<file path="src/rtl/phys_reg_free_list_pkg.sv">
// Shared rename-stage parameters and the physical register index type.
package phys_reg_free_list_pkg;
  localparam int PR_WIDTH = 6;
  localparam int NUM_PR   = 64;   // must equal 2**PR_WIDTH
  localparam int NUM_AR   = 32;

  typedef logic [PR_WIDTH-1:0] pr_idx_t;
endpackage

</file>
<file path="src/rtl/phys_reg_free_list.sv">
// Circular free list of physical registers: rename pops at head, commit pushes
// displaced mappings at tail, flush rewinds head to the retirement point.
module phys_reg_free_list
  import phys_reg_free_list_pkg::*;
#(
  localparam int FL_DEPTH = NUM_PR - NUM_AR,
  localparam int PTR_W    = $clog2(FL_DEPTH) + 1
) (
  input  logic                clk,
  input  logic                rst,
  input  logic                alloc_req,
  output logic                alloc_ready,
  output logic [PR_WIDTH-1:0] alloc_pd,
  input  logic                commit_valid,
  input  logic [PR_WIDTH-1:0] commit_old_pd,
  input  logic                flush,
  output logic [PTR_W-1:0]    free_count,
  output logic                empty
);

  localparam int IDX_W = PTR_W - 1;

  pr_idx_t          storage [FL_DEPTH];
  logic [PTR_W-1:0] head, retire_head, tail;
  logic [PTR_W-1:0] retire_head_nxt;
  logic             do_alloc;

  // Outputs come only from registered state.
  assign free_count  = tail - head;
  assign empty       = (free_count == '0);
  assign alloc_ready = !empty;
  assign alloc_pd    = storage[head[IDX_W-1:0]];

  assign do_alloc        = alloc_req && alloc_ready && !flush;
  assign retire_head_nxt = retire_head + PTR_W'(commit_valid);

  always_ff @(posedge clk or posedge rst) begin
    if (rst) begin
      head        <= '0;
      retire_head <= '0;
      tail        <= PTR_W'(FL_DEPTH);
    end else begin
      retire_head <= retire_head_nxt;
      if (commit_valid)
        tail <= tail + 1'b1;
      // Commit is older than the flush, so head rewinds past it.
      if (flush)
        head <= retire_head_nxt;
      else if (do_alloc)
        head <= head + 1'b1;
    end
  end

  always_ff @(posedge clk or posedge rst) begin
    if (rst) begin
      for (int i = 0; i < FL_DEPTH; i++)
        storage[i] <= pr_idx_t'(NUM_AR + i);
    end else if (commit_valid) begin
      storage[tail[IDX_W-1:0]] <= commit_old_pd;
    end
  end

endmodule

</file>
<file path="config.mk">
export PLATFORM = ihp-sg13g2
export DESIGN_NAME = phys_reg_free_list
export DESIGN_NICKNAME = d
export VERILOG_FILES = /design/src/rtl/phys_reg_free_list_pkg.sv /design/src/rtl/phys_reg_free_list.sv
export SDC_FILE = /design/constraint.sdc
export NUM_CORES = 1
export LEC_CHECK = 0
export ABC_CLOCK_PERIOD_IN_PS = 10350
export BUFFER_PORTS_ARGS = -buffer_cell sg13g2_buf_2
export CORE_UTILIZATION = 66
export CTS_BUF_LIST = sg13g2_buf_16
export DETAILED_ROUTE_END_ITERATION = 10
export GPL_TIMING_DRIVEN = 0
export MAX_ROUTING_LAYER = Metal4
export PLACE_DENSITY = 0.87
export SLEW_MARGIN = 30
export SYNTH_ARGS = -nofsm -noshare
export SYNTH_HDL_FRONTEND = slang
export SYNTH_SLANG_ARGS = --single-unit
</file>
<file path="constraint.sdc">
create_clock -name clk -period 10.35 [get_ports clk]
set_input_delay 0 -clock clk [delete_from_list [all_inputs] [get_ports clk]]
set_output_delay 0 -clock clk [all_outputs]
set_load 0.02 [all_outputs]
</file>
==> results.cfg, run 1 <==
[pwr]
finalPower_mw = 3.55
power_leakage_nw = 564
power_density_nw_per_um2 = 169
peakVddDrop_mv = 1.78

[timing]
worst_pin_slew_ns = 0.583
hold_viol = 0
tns_ns = 0
timing.max_slew.rel_slack = 0.767
clock_skew_ns = 0.00441
drv_fanout = 0
min_period_ns = 2.78
final-setup-viol-count = 0
fmax_mhz = 359
fin_ws_ns = 7.57
rsz0062_at_grt = no
period_share = 0.269
drv_slew = 0

[clocking]
cts_tree = built
numCtsBuffers = 32
clock_latency_ns = 0.25
clockRootBuffer = buf_16
htreeDepth = 2
cts.sinks = 210
ctsResizeCount = 0
cts.clk_slew.worst_paths_ns = 0.02
cts_buffer_depth = 3

[floorplan]
taps = 0
die_x_um = 202
start_util = 0.682
core_um2 = 27100
ios = 25
die_h_um = 202
die_area_um2 = 40900
num_rows = 43

[run_status]
status = finished clean

[worst_setup_path]
crit_required_ns = 10.35
critPathKind = reg2out
start_kind = flip-flop
endpoint = alloc_pd[1]
crit_arrival_ns = 2.78
worstSetupEndpointType = primary output
ff2ff_setup_slack_ns = 8.08
path_max_fanout = 8
r2r-end = head[2]$_DFFE_PP0P_
r2r_start = head[2]$_DFFE_PP0P_
crit_path_start = head[2]$_DFFE_PP0P_
ff2ff_path_depth = 9

[finish]
multiInputGateArea_um2 = 7230
fillerInstances = 933
final-seq-area_um2 = 10300
area_growth_pct = 13.7
nNetsFinal = 1069
drive_above_1_share = 0.0605
insertedDiodeCount = 0

[yosys]
syn-mean-instance-area_um2 = 20.6
yosysSeqAreaShare = 0.557
synthCells = 897
synthesis.area_um2 = 18500
ys_ff_latch = 210
synth.distinct_cells = 31
yosysWarnings = 1
syn_nets = 908

[global_routing]
grt_pass1_wl_um = 62500
grt_pass1_vias = 7933
grt.total_usage = 0.188
gr-total-overflow = 0
grt_start_max_net_pins = 9
antenna_found_initial = 0

[routing]
wl_metal4_um = 5260
wl_um = 42500
first_pass_iters = 5
ant_nets = 0
drc = 0
vias_per_cell = 7.60
dr_wl_metal3_um = 17900
wl_metal2_um = 19300
first_iter_violations = 770
vias = 8041
post_drt_wl_per_cell_um = 40.2

[run]
cap_violations = 0

[placement]
gp_congestion = 0.598
dp_slack_ns = 7.95
dp_hpwl_um = 30400
port_buffers = 18

[worst_hold_path]
holdCritStartpoint = commit_old_pd[5]
hp-class = in2reg
==> how the worst min path moves through the flow <==
stage / endpoint / cells after the start / slack [ns]
floorplan: head[5]$_DFFE_PP0P_ / 3 / 0.15
global placement: head[5]$_DFFE_PP0P_ / 4 / 0.23
detailed placement: storage[67]$_DFFE_PP0P_ / 3 / 0.24
CTS: storage[44]$_DFFE_PP0P_ / 2 / 0.006
global route: storage[30]$_DFFE_PP0P_ / 2 / 0.02
finish: storage[191]$_DFFE_PP1P_ / 3 / 0.03
==> cell type report <==
| cell class | count | share of cell area |
|---|---|---|
| clock buffer | 34 | 0.0735 |
| buffer | 94 | 0.0379 |
| timing repair buffer | 127 | 0.0472 |
| multi-input combinational | 566 | 0.344 |
| inverter | 27 | 0.00700 |
| sequential | 210 | 0.490 |
==> cell families after synthesis <==
| group | count (synthesis) | synth area share |
|---|---|---|
| AO/OA/AOI/OAI | 161 | 0.0807 |
| AND/OR/NAND/NOR | 240 | 0.104 |
| XOR/XNOR | 24 | 0.0189 |
| flip-flops | 210 | 0.557 |
| buffers and inverters | 121 | 0.0510 |
| multiplexers | 141 | 0.188 |
==> synthesized netlist by cell type <==
cell type / number / share of area
a21o_1: 2 / 0.0014
a21oi_1: 27 / 0.013
a221oi_1: 2 / 0.0016
a22oi_1: 6 / 0.0035
and2_1: 10 / 0.0049
and3_1: 3 / 0.0021
and3_2: 1 / 0.00069
and4_1: 1 / 0.00079
buf_1: 85 / 0.033
buf_16: 1 / 0.0025
buf_2: 2 / 0.00098
buf_4: 3 / 0.0024
buf_8: 3 / 0.0038
dfrbpq_1: 210 / 0.56
inv_1: 27 / 0.0080
mux2_1: 95 / 0.093
mux4_1: 46 / 0.095
nand2_1: 145 / 0.057
nand2b_1: 7 / 0.0034
nand3_1: 12 / 0.0059
nand3b_1: 2 / 0.0014
nor2_1: 26 / 0.010
nor2b_1: 22 / 0.011
nor2b_2: 1 / 0.00069
nor3_1: 6 / 0.0029
nor4_1: 1 / 0.00059
o21ai_1: 124 / 0.061
or2_2: 1 / 0.00059
or4_1: 2 / 0.0016
xnor2_1: 16 / 0.013
xor2_1: 8 / 0.0063
==> registers in the layout (all words and copies together) (netlist names) <==
| register | cells |
|---|---|
| retire_head | 6 |
| tail | 6 |
| head | 6 |
| storage | 192 |
==> layout by cell type, fill, tap and decap left out, drive strengths merged, types with 6 or more instances in the layout <==
master / n
buf: 251
mux4: 46
dfrbpq: 210
o21ai: 124
nand2: 145
xnor2: 16
inv: 27
mux2: 95
nor3: 6
nor2b: 23
and2: 10
a22oi: 6
nand3: 12
nor2: 26
xor2: 8
nand2b: 7
a21oi: 27
==> power by group <==
part | total [mW] | switching, mW | internal (mW)
clock network | 0.716 | 0.238 | 0.477
registers | 1.71 | 0.125 | 1.58
logic | 1.13 | 0.583 | 0.543
total | 3.55 | 0.947 | 2.60
==> metal layers <==
| metal | vias up | global-route usage | part of all wire |
|---|---|---|---|
| Metal1 | 3626 | - | - |
| Metal2 | 3839 | 0.325 | 0.45 |
| Metal3 | 576 | 0.201 | 0.42 |
| Metal4 | 0 | 0.0343 | 0.12 |
| Metal5 | - | - | 0 |
==> worst max-delay path, stage by stage (launching register included) <==
cell and delay, ns:
dfrbpq_1 0.20, buf_2 0.10, buf_1 0.17, buf_1 0.30, buf_1 0.23, buf_1 0.30, buf_1 0.21, buf_1 0.34
a21oi_1 0.30, mux4_1 0.26, buf_2 0.11
==> through the flow <==
step,util,area [um^2],hold slack [ns],std cells
6_report,0.775,21000,0.0338,1058
3_3_place_gp,0.688,18600,0.235,915
5_1_grt,0.775,21000,0.0171,1058
2_1_floorplan,-,18500,0.153,897
4_1_cts,0.775,21000,0.00615,1058
3_5_place_dp,0.716,19400,0.238,1020
==> timing repair <==
| item | in CTS | in global routing |
|---|---|---|
| endpoints found under the hold margin | 6 | 0 |
| hold buffers | 4 | 0 |
| setup buffers | 0 | 0 |
Power figures use the tool's default switching activity.
==> run 2: changes to the inputs <==
Settings changed: ABC_CLOCK_PERIOD_IN_PS 10350 to 2500, CORE_UTILIZATION 66 to 55, PLACE_DENSITY 0.87 to 0.77.
Clock period 10.35 ns to 2.5 ns, I/O delays scaled along.
==> run 2 against run 1 <==
Compared with the run above: sequential power rose to 4.1 times the previous value; first-iteration DRC count down 34%; clock skew up 0.0019 ns; critical endpoint is now alloc_pd[3]; largest power group unchanged.
==> results.cfg, run 2 (synthesis results as in run 1) <==
[run_status]
status = finished clean

[routing]
ant_nets = 0
first_pass_iters = 4
wl_um = 39600
dr_wl_metal3_um = 16900
vias = 7591
drc = 0
post_drt_wl_per_cell_um = 37.4
wl_metal2_um = 19600
top_layer = Metal4
first_iter_violations = 509
wl_metal4_um = 3120
vias_per_cell = 7.17

[finish]
multiInputGateArea_um2 = 7230
insertedDiodeCount = 0
nNetsFinal = 1070
drive_above_1_share = 0.0652
largest_register_ffs = 192
final-seq-area_um2 = 10300
fillerInstances = 1539
largest-register = storage
final_common_cell = dfrbpq_1
final_cell_mix = dfrbpq_1, buf_1, nand2_1
area_growth_pct = 13.8

[floorplan]
ios = 25
num_rows = 48
die_area_um2 = 47600
die_x_um = 218
core_um2 = 33200
die_h_um = 218
start_util = 0.556
taps = 0

[worst_setup_path]
critPathKind = reg2out
path_max_fanout = 8
slowest_stage = buf_1
start_kind = flip-flop
cp_common_cell = buf_1
crit_arrival_ns = 2.40
worstSetupEndpointType = primary output
max_stage_delay_ns = 0.30
r2r_start = tail[2]$_DFFE_PP0P_
path_cells = buf_2 -> buf_1 -> buf_1 -> buf_1 -> buf_1 -> buf_2 -> mux2_1 -> a21oi_1 -> o21ai_1 -> buf_2
crit_path_start = head[2]$_DFFE_PP0P_
crit_required_ns = 2.50

[global_routing]
grt_pass1_wl_um = 59100
grt_pass1_vias = 7576
antenna_found_initial = 0
grt_start_max_net_pins = 9
gr-total-overflow = 0
grt.total_usage = 0.153

[clocking]
cts_buffer_depth = 3
clockRootBuffer = buf_16
numCtsBuffers = 32
cts.clk_slew.worst_paths_ns = 0.03
cts_setup_buffers = 0
cts_tree = built
cts.sinks = 210
clock_latency_ns = 0.25
htreeDepth = 2

[timing]
worst_pin_slew_ns = 0.502
hold_viol = 0
clock_skew_ns = 0.00635
timing.max_slew.rel_slack = 0.800
fin_ws_ns = 0.104
min_period_ns = 2.40
fmax_mhz = 417
final-setup-viol-count = 0
period_share = 0.958
drv_fanout = 0
drv_slew = 0
tns_ns = 0
rsz0062_at_grt = no

[placement]
dp_hpwl_um = 30400
dp_slack_ns = 0.233
port_buffers = 18
gp_congestion = 0.547

[run]
cap_violations = 0

[worst_hold_path]
holdCritStartpoint = commit_old_pd[2]
hp-class = in2reg

[pwr]
power_density_nw_per_um2 = 691
power_leakage_nw = 919
peakVddDrop_mv = 15.9
==> run 2: cell types whose count changed in the layout (fill, tap and decap cells not counted) <==
cell,before,now
inv_2,0,1
buf_1,190,187
buf_2,20,24
inv_1,27,26
==> run 2: final timing paths <==
kind | endpoint | slack [ns] | cells after the start
max in group asynchronous | storage[14]$_DFFE_PP1P_ | 1.42 | 7
min reg2reg | storage[84]$_DFFE_PP1P_ | 0.28 | 2
max | alloc_pd[3] | 0.10 | 10
min | storage[44]$_DFFE_PP0P_ | 0.04 | 2
min in group asynchronous | storage[34]$_DFFE_PP1P_ | 0.31 | 4
max reg2reg | head[3]$_DFFE_PP0P_ | 0.58 | 12
==> run 2: metrics by stage <==
| stage | util | power, mW | instance area, um^2 | hold WS [ns] | cells |
|---|---|---|---|---|---|
| CTS | 0.633 | 14.5 | 21000 | 0.0154 | 1059 |
| finish | 0.633 | 14.5 | 21000 | 0.0366 | 1059 |
| floorplan | - | 10.1 | 18500 | 0.153 | 897 |
| global placement | 0.561 | 11.3 | 18600 | 0.206 | 915 |
| global route | 0.633 | 15.0 | 21000 | 0.0266 | 1059 |
| detailed placement | 0.584 | 11.5 | 19400 | 0.212 | 1021 |
==> run 2: report_power, final <==
| group | switching [mW] | internal [mW] |
|---|---|---|
| clock | 0.987 | 1.98 |
| sequential | 0.483 | 6.54 |
| combinational | 2.27 | 2.25 |
==> run 2: layout make-up <==
type                       count  area share
inverter                      27     0.00708
multi-input combinational    566       0.344
sequential                   210       0.490
timing repair buffer         128      0.0479
clock buffer                  34      0.0734
buffer                        94      0.0378
==> run 2: what timing repair did <==
item / CTS / global route
setup endpoints to repair: 2 / 5
hold buffers: 4 / 0
gates resized for setup: 1 / 3
hold endpoints to repair: 7 / 0
==> run 2: critical path: cells and delay by family, from the launching register on <==
family	cells	cell delay (ns)
mux	1	0.22
compound gates	2	0.29
flops	1	0.19
buf+inv	7	1.44
==> run 2: per-layer routing <==
| layer | GRT usage | vias up |
|---|---|---|
| Metal1 | - | 3638 |
| Metal2 | 0.279 | 3650 |
| Metal3 | 0.165 | 303 |
| Metal4 | 0.0120 | 0 |
| Metal5 | - | - |
==> run 3: changes to the inputs <==
Settings changed: CELL_PAD_IN_SITES_DETAIL_PLACEMENT set to 1, CELL_PAD_IN_SITES_GLOBAL_PLACEMENT set to 2, CORE_UTILIZATION 55 to 41, PLACE_DENSITY 0.77 to 0.78.
==> run 3 against run 2 <==
Compared with the run above: setup slack better by 0.0090 ns; first-iteration DRC count is 18% lower; sequential share of layout area is 0.11 points lower; total power is 1.7% higher; sequential power hardly changed; register-to-register slack worse by 0.05 ns.
==> results.cfg, run 3 (synthesis results as in run 1) <==
[placement]
dp_slack_ns = -0.0947
dp_hpwl_um = 34600
port_buffers = 18
dpl.cell_count = 1020
dpl_cell_area_um2 = 19400
gp_congestion = 0.561

[pwr]
peakVddDrop_mv = 6.63
switching_share = 0.268
internal_power_mw = 10.8
power_leakage_nw = 1490
p_comb_frac = 0.319
finalPower_mw = 14.7
power_density_nw_per_um2 = 700
pwr-share-clk = 0.205
p_switching_mw = 3.95
seqPwrFrac = 0.477

[worst_setup_path]
crit_buf_inv = 7
cp_common_cell = buf_1
critPathKind = reg2out
crit_arrival_ns = 2.39
crit_required_ns = 2.50
slowest_stage = mux4_1
path_cells = buf_8 -> buf_1 -> buf_1 -> buf_4 -> buf_1 -> buf_2 -> mux4_1 -> mux4_1 -> a21oi_1 -> buf_2
path_max_fanout = 8
start_kind = flip-flop
max_stage_delay_ns = 0.25
critPathTopFamily = buffers and inverters
worstSetupEndpointType = primary output

[timing]
timing.max_slew.rel_slack = 0.751
drv_fanout = 0
worst_pin_slew_ns = 0.624
clock_skew_ns = 0.00667
rsz0062_at_grt = no
final-setup-viol-count = 0
hold_viol = 0
fmax_mhz = 419
whs_ns = 0.0395
tns_ns = 0
fin_ws_ns = 0.113
min_period_ns = 2.39
period_share = 0.955
drv_slew = 0

[routing]
vias_per_cell = 7.10
ant_nets = 0
drc = 0
first_iter_violations = 419
wl_metal2_um = 22900
first_pass_iters = 4
post_drt_wl_per_cell_um = 43.0
wl_metal4_um = 1740
vias = 7522
wl_um = 45600
dr_wl_metal3_um = 20900

[global_routing]
grt_start_max_net_pins = 9
busiest_layer = Metal2
grt.total_usage = 0.135
grt_pass1_wl_um = 65700
grt.metal3_usage = 0.158
grt_pass1_vias = 8027
gr-total-overflow = 0
antenna_found_initial = 0
grt_util_metal4 = 0.00669
grt_use_metal2 = 0.234

[run]
cap_violations = 0

[finish]
drive_above_1_share = 0.0746
fillerInstances = 2745
final-seq-area_um2 = 10300
multiInputGateArea_um2 = 7230
largest-register = storage
insertedDiodeCount = 0
final_util = 0.478
stdcell_area_um2 = 21100
final_cell_mix = dfrbpq_1, buf_1, nand2_1
area_growth_pct = 14.1
finalNonFillerCells = 1059
final_common_cell = dfrbpq_1
largest_register_ffs = 192
nNetsFinal = 1070

[clocking]
clockRootBuffer = buf_16
cts.sinks = 210
numCtsBuffers = 32
cts_tree = built
cts.clk_slew.worst_paths_ns = 0.02
cts_setup_buffers = 0
cts_buffer_depth = 3
htreeDepth = 2
clock_latency_ns = 0.25

[worst_hold_path]
hp-class = in2reg

[floorplan]
start_util = 0.419
core_um2 = 44000
ios = 25
die_area_um2 = 61100
die_h_um = 247
taps = 0
num_rows = 55
die_x_um = 247

[run_status]
status = finished clean
## run 3: cell type report
class | count | share of cell area
Clock buffer | 34 | 0.0733
Multi-Input combinational cell | 566 | 0.344
Sequential cell | 210 | 0.489
Inverter | 27 | 0.00707
Buffer | 94 | 0.0379
Timing Repair Buffer | 128 | 0.0496
## run 3: final timing paths
kind / slack, ns / from / depth (start not counted) / end
setup / recovery: 0.11 / head[1]$_DFFE_PP0P_ / 10 / alloc_pd[5]
setup reg to reg: 0.53 / head[1]$_DFFE_PP0P_ / 12 / head[3]$_DFFE_PP0P_
hold reg to reg: 0.28 / storage[60]$_DFFE_PP1P_ / 2 / storage[60]$_DFFE_PP1P_
hold / removal: 0.04 / commit_old_pd[4] / 2 / storage[184]$_DFFE_PP0P_
max in group asynchronous: 1.50 / rst / 6 / storage[66]$_DFFE_PP0P_
min in group asynchronous: 0.23 / rst / 3 / retire_head[4]$_DFF_PP0_
## run 3: power by group through the flow
| stage | sequential (mW) | clock [mW] | combinational (mW) |
|---|---|---|---|
| detailed placement | 7.05 | 0 | 4.65 |
| floorplan | 6.91 | 0 | 3.20 |
| global route | 7.12 | 3.14 | 5.06 |
| finish | 7.03 | 3.02 | 4.70 |
| CTS | 7.03 | 3.01 | 4.69 |
| global placement | 7.06 | 0 | 4.40 |
## run 3: repair_timing
item | 4_1_cts | 5_1_grt
gates resized for setup | 10 | 7
hold buffers | 5 | 0
setup endpoints to repair | 6 | 5
endpoints found under the hold margin | 9 | 0
## run 3: layer usage
layer | share of wire | vias up
Metal3 | 0.46 | 144
Metal2 | 0.50 | 3750
Metal4 | 0.038 | 0
Metal1 | - | 3628
Metal5 | 0 | -
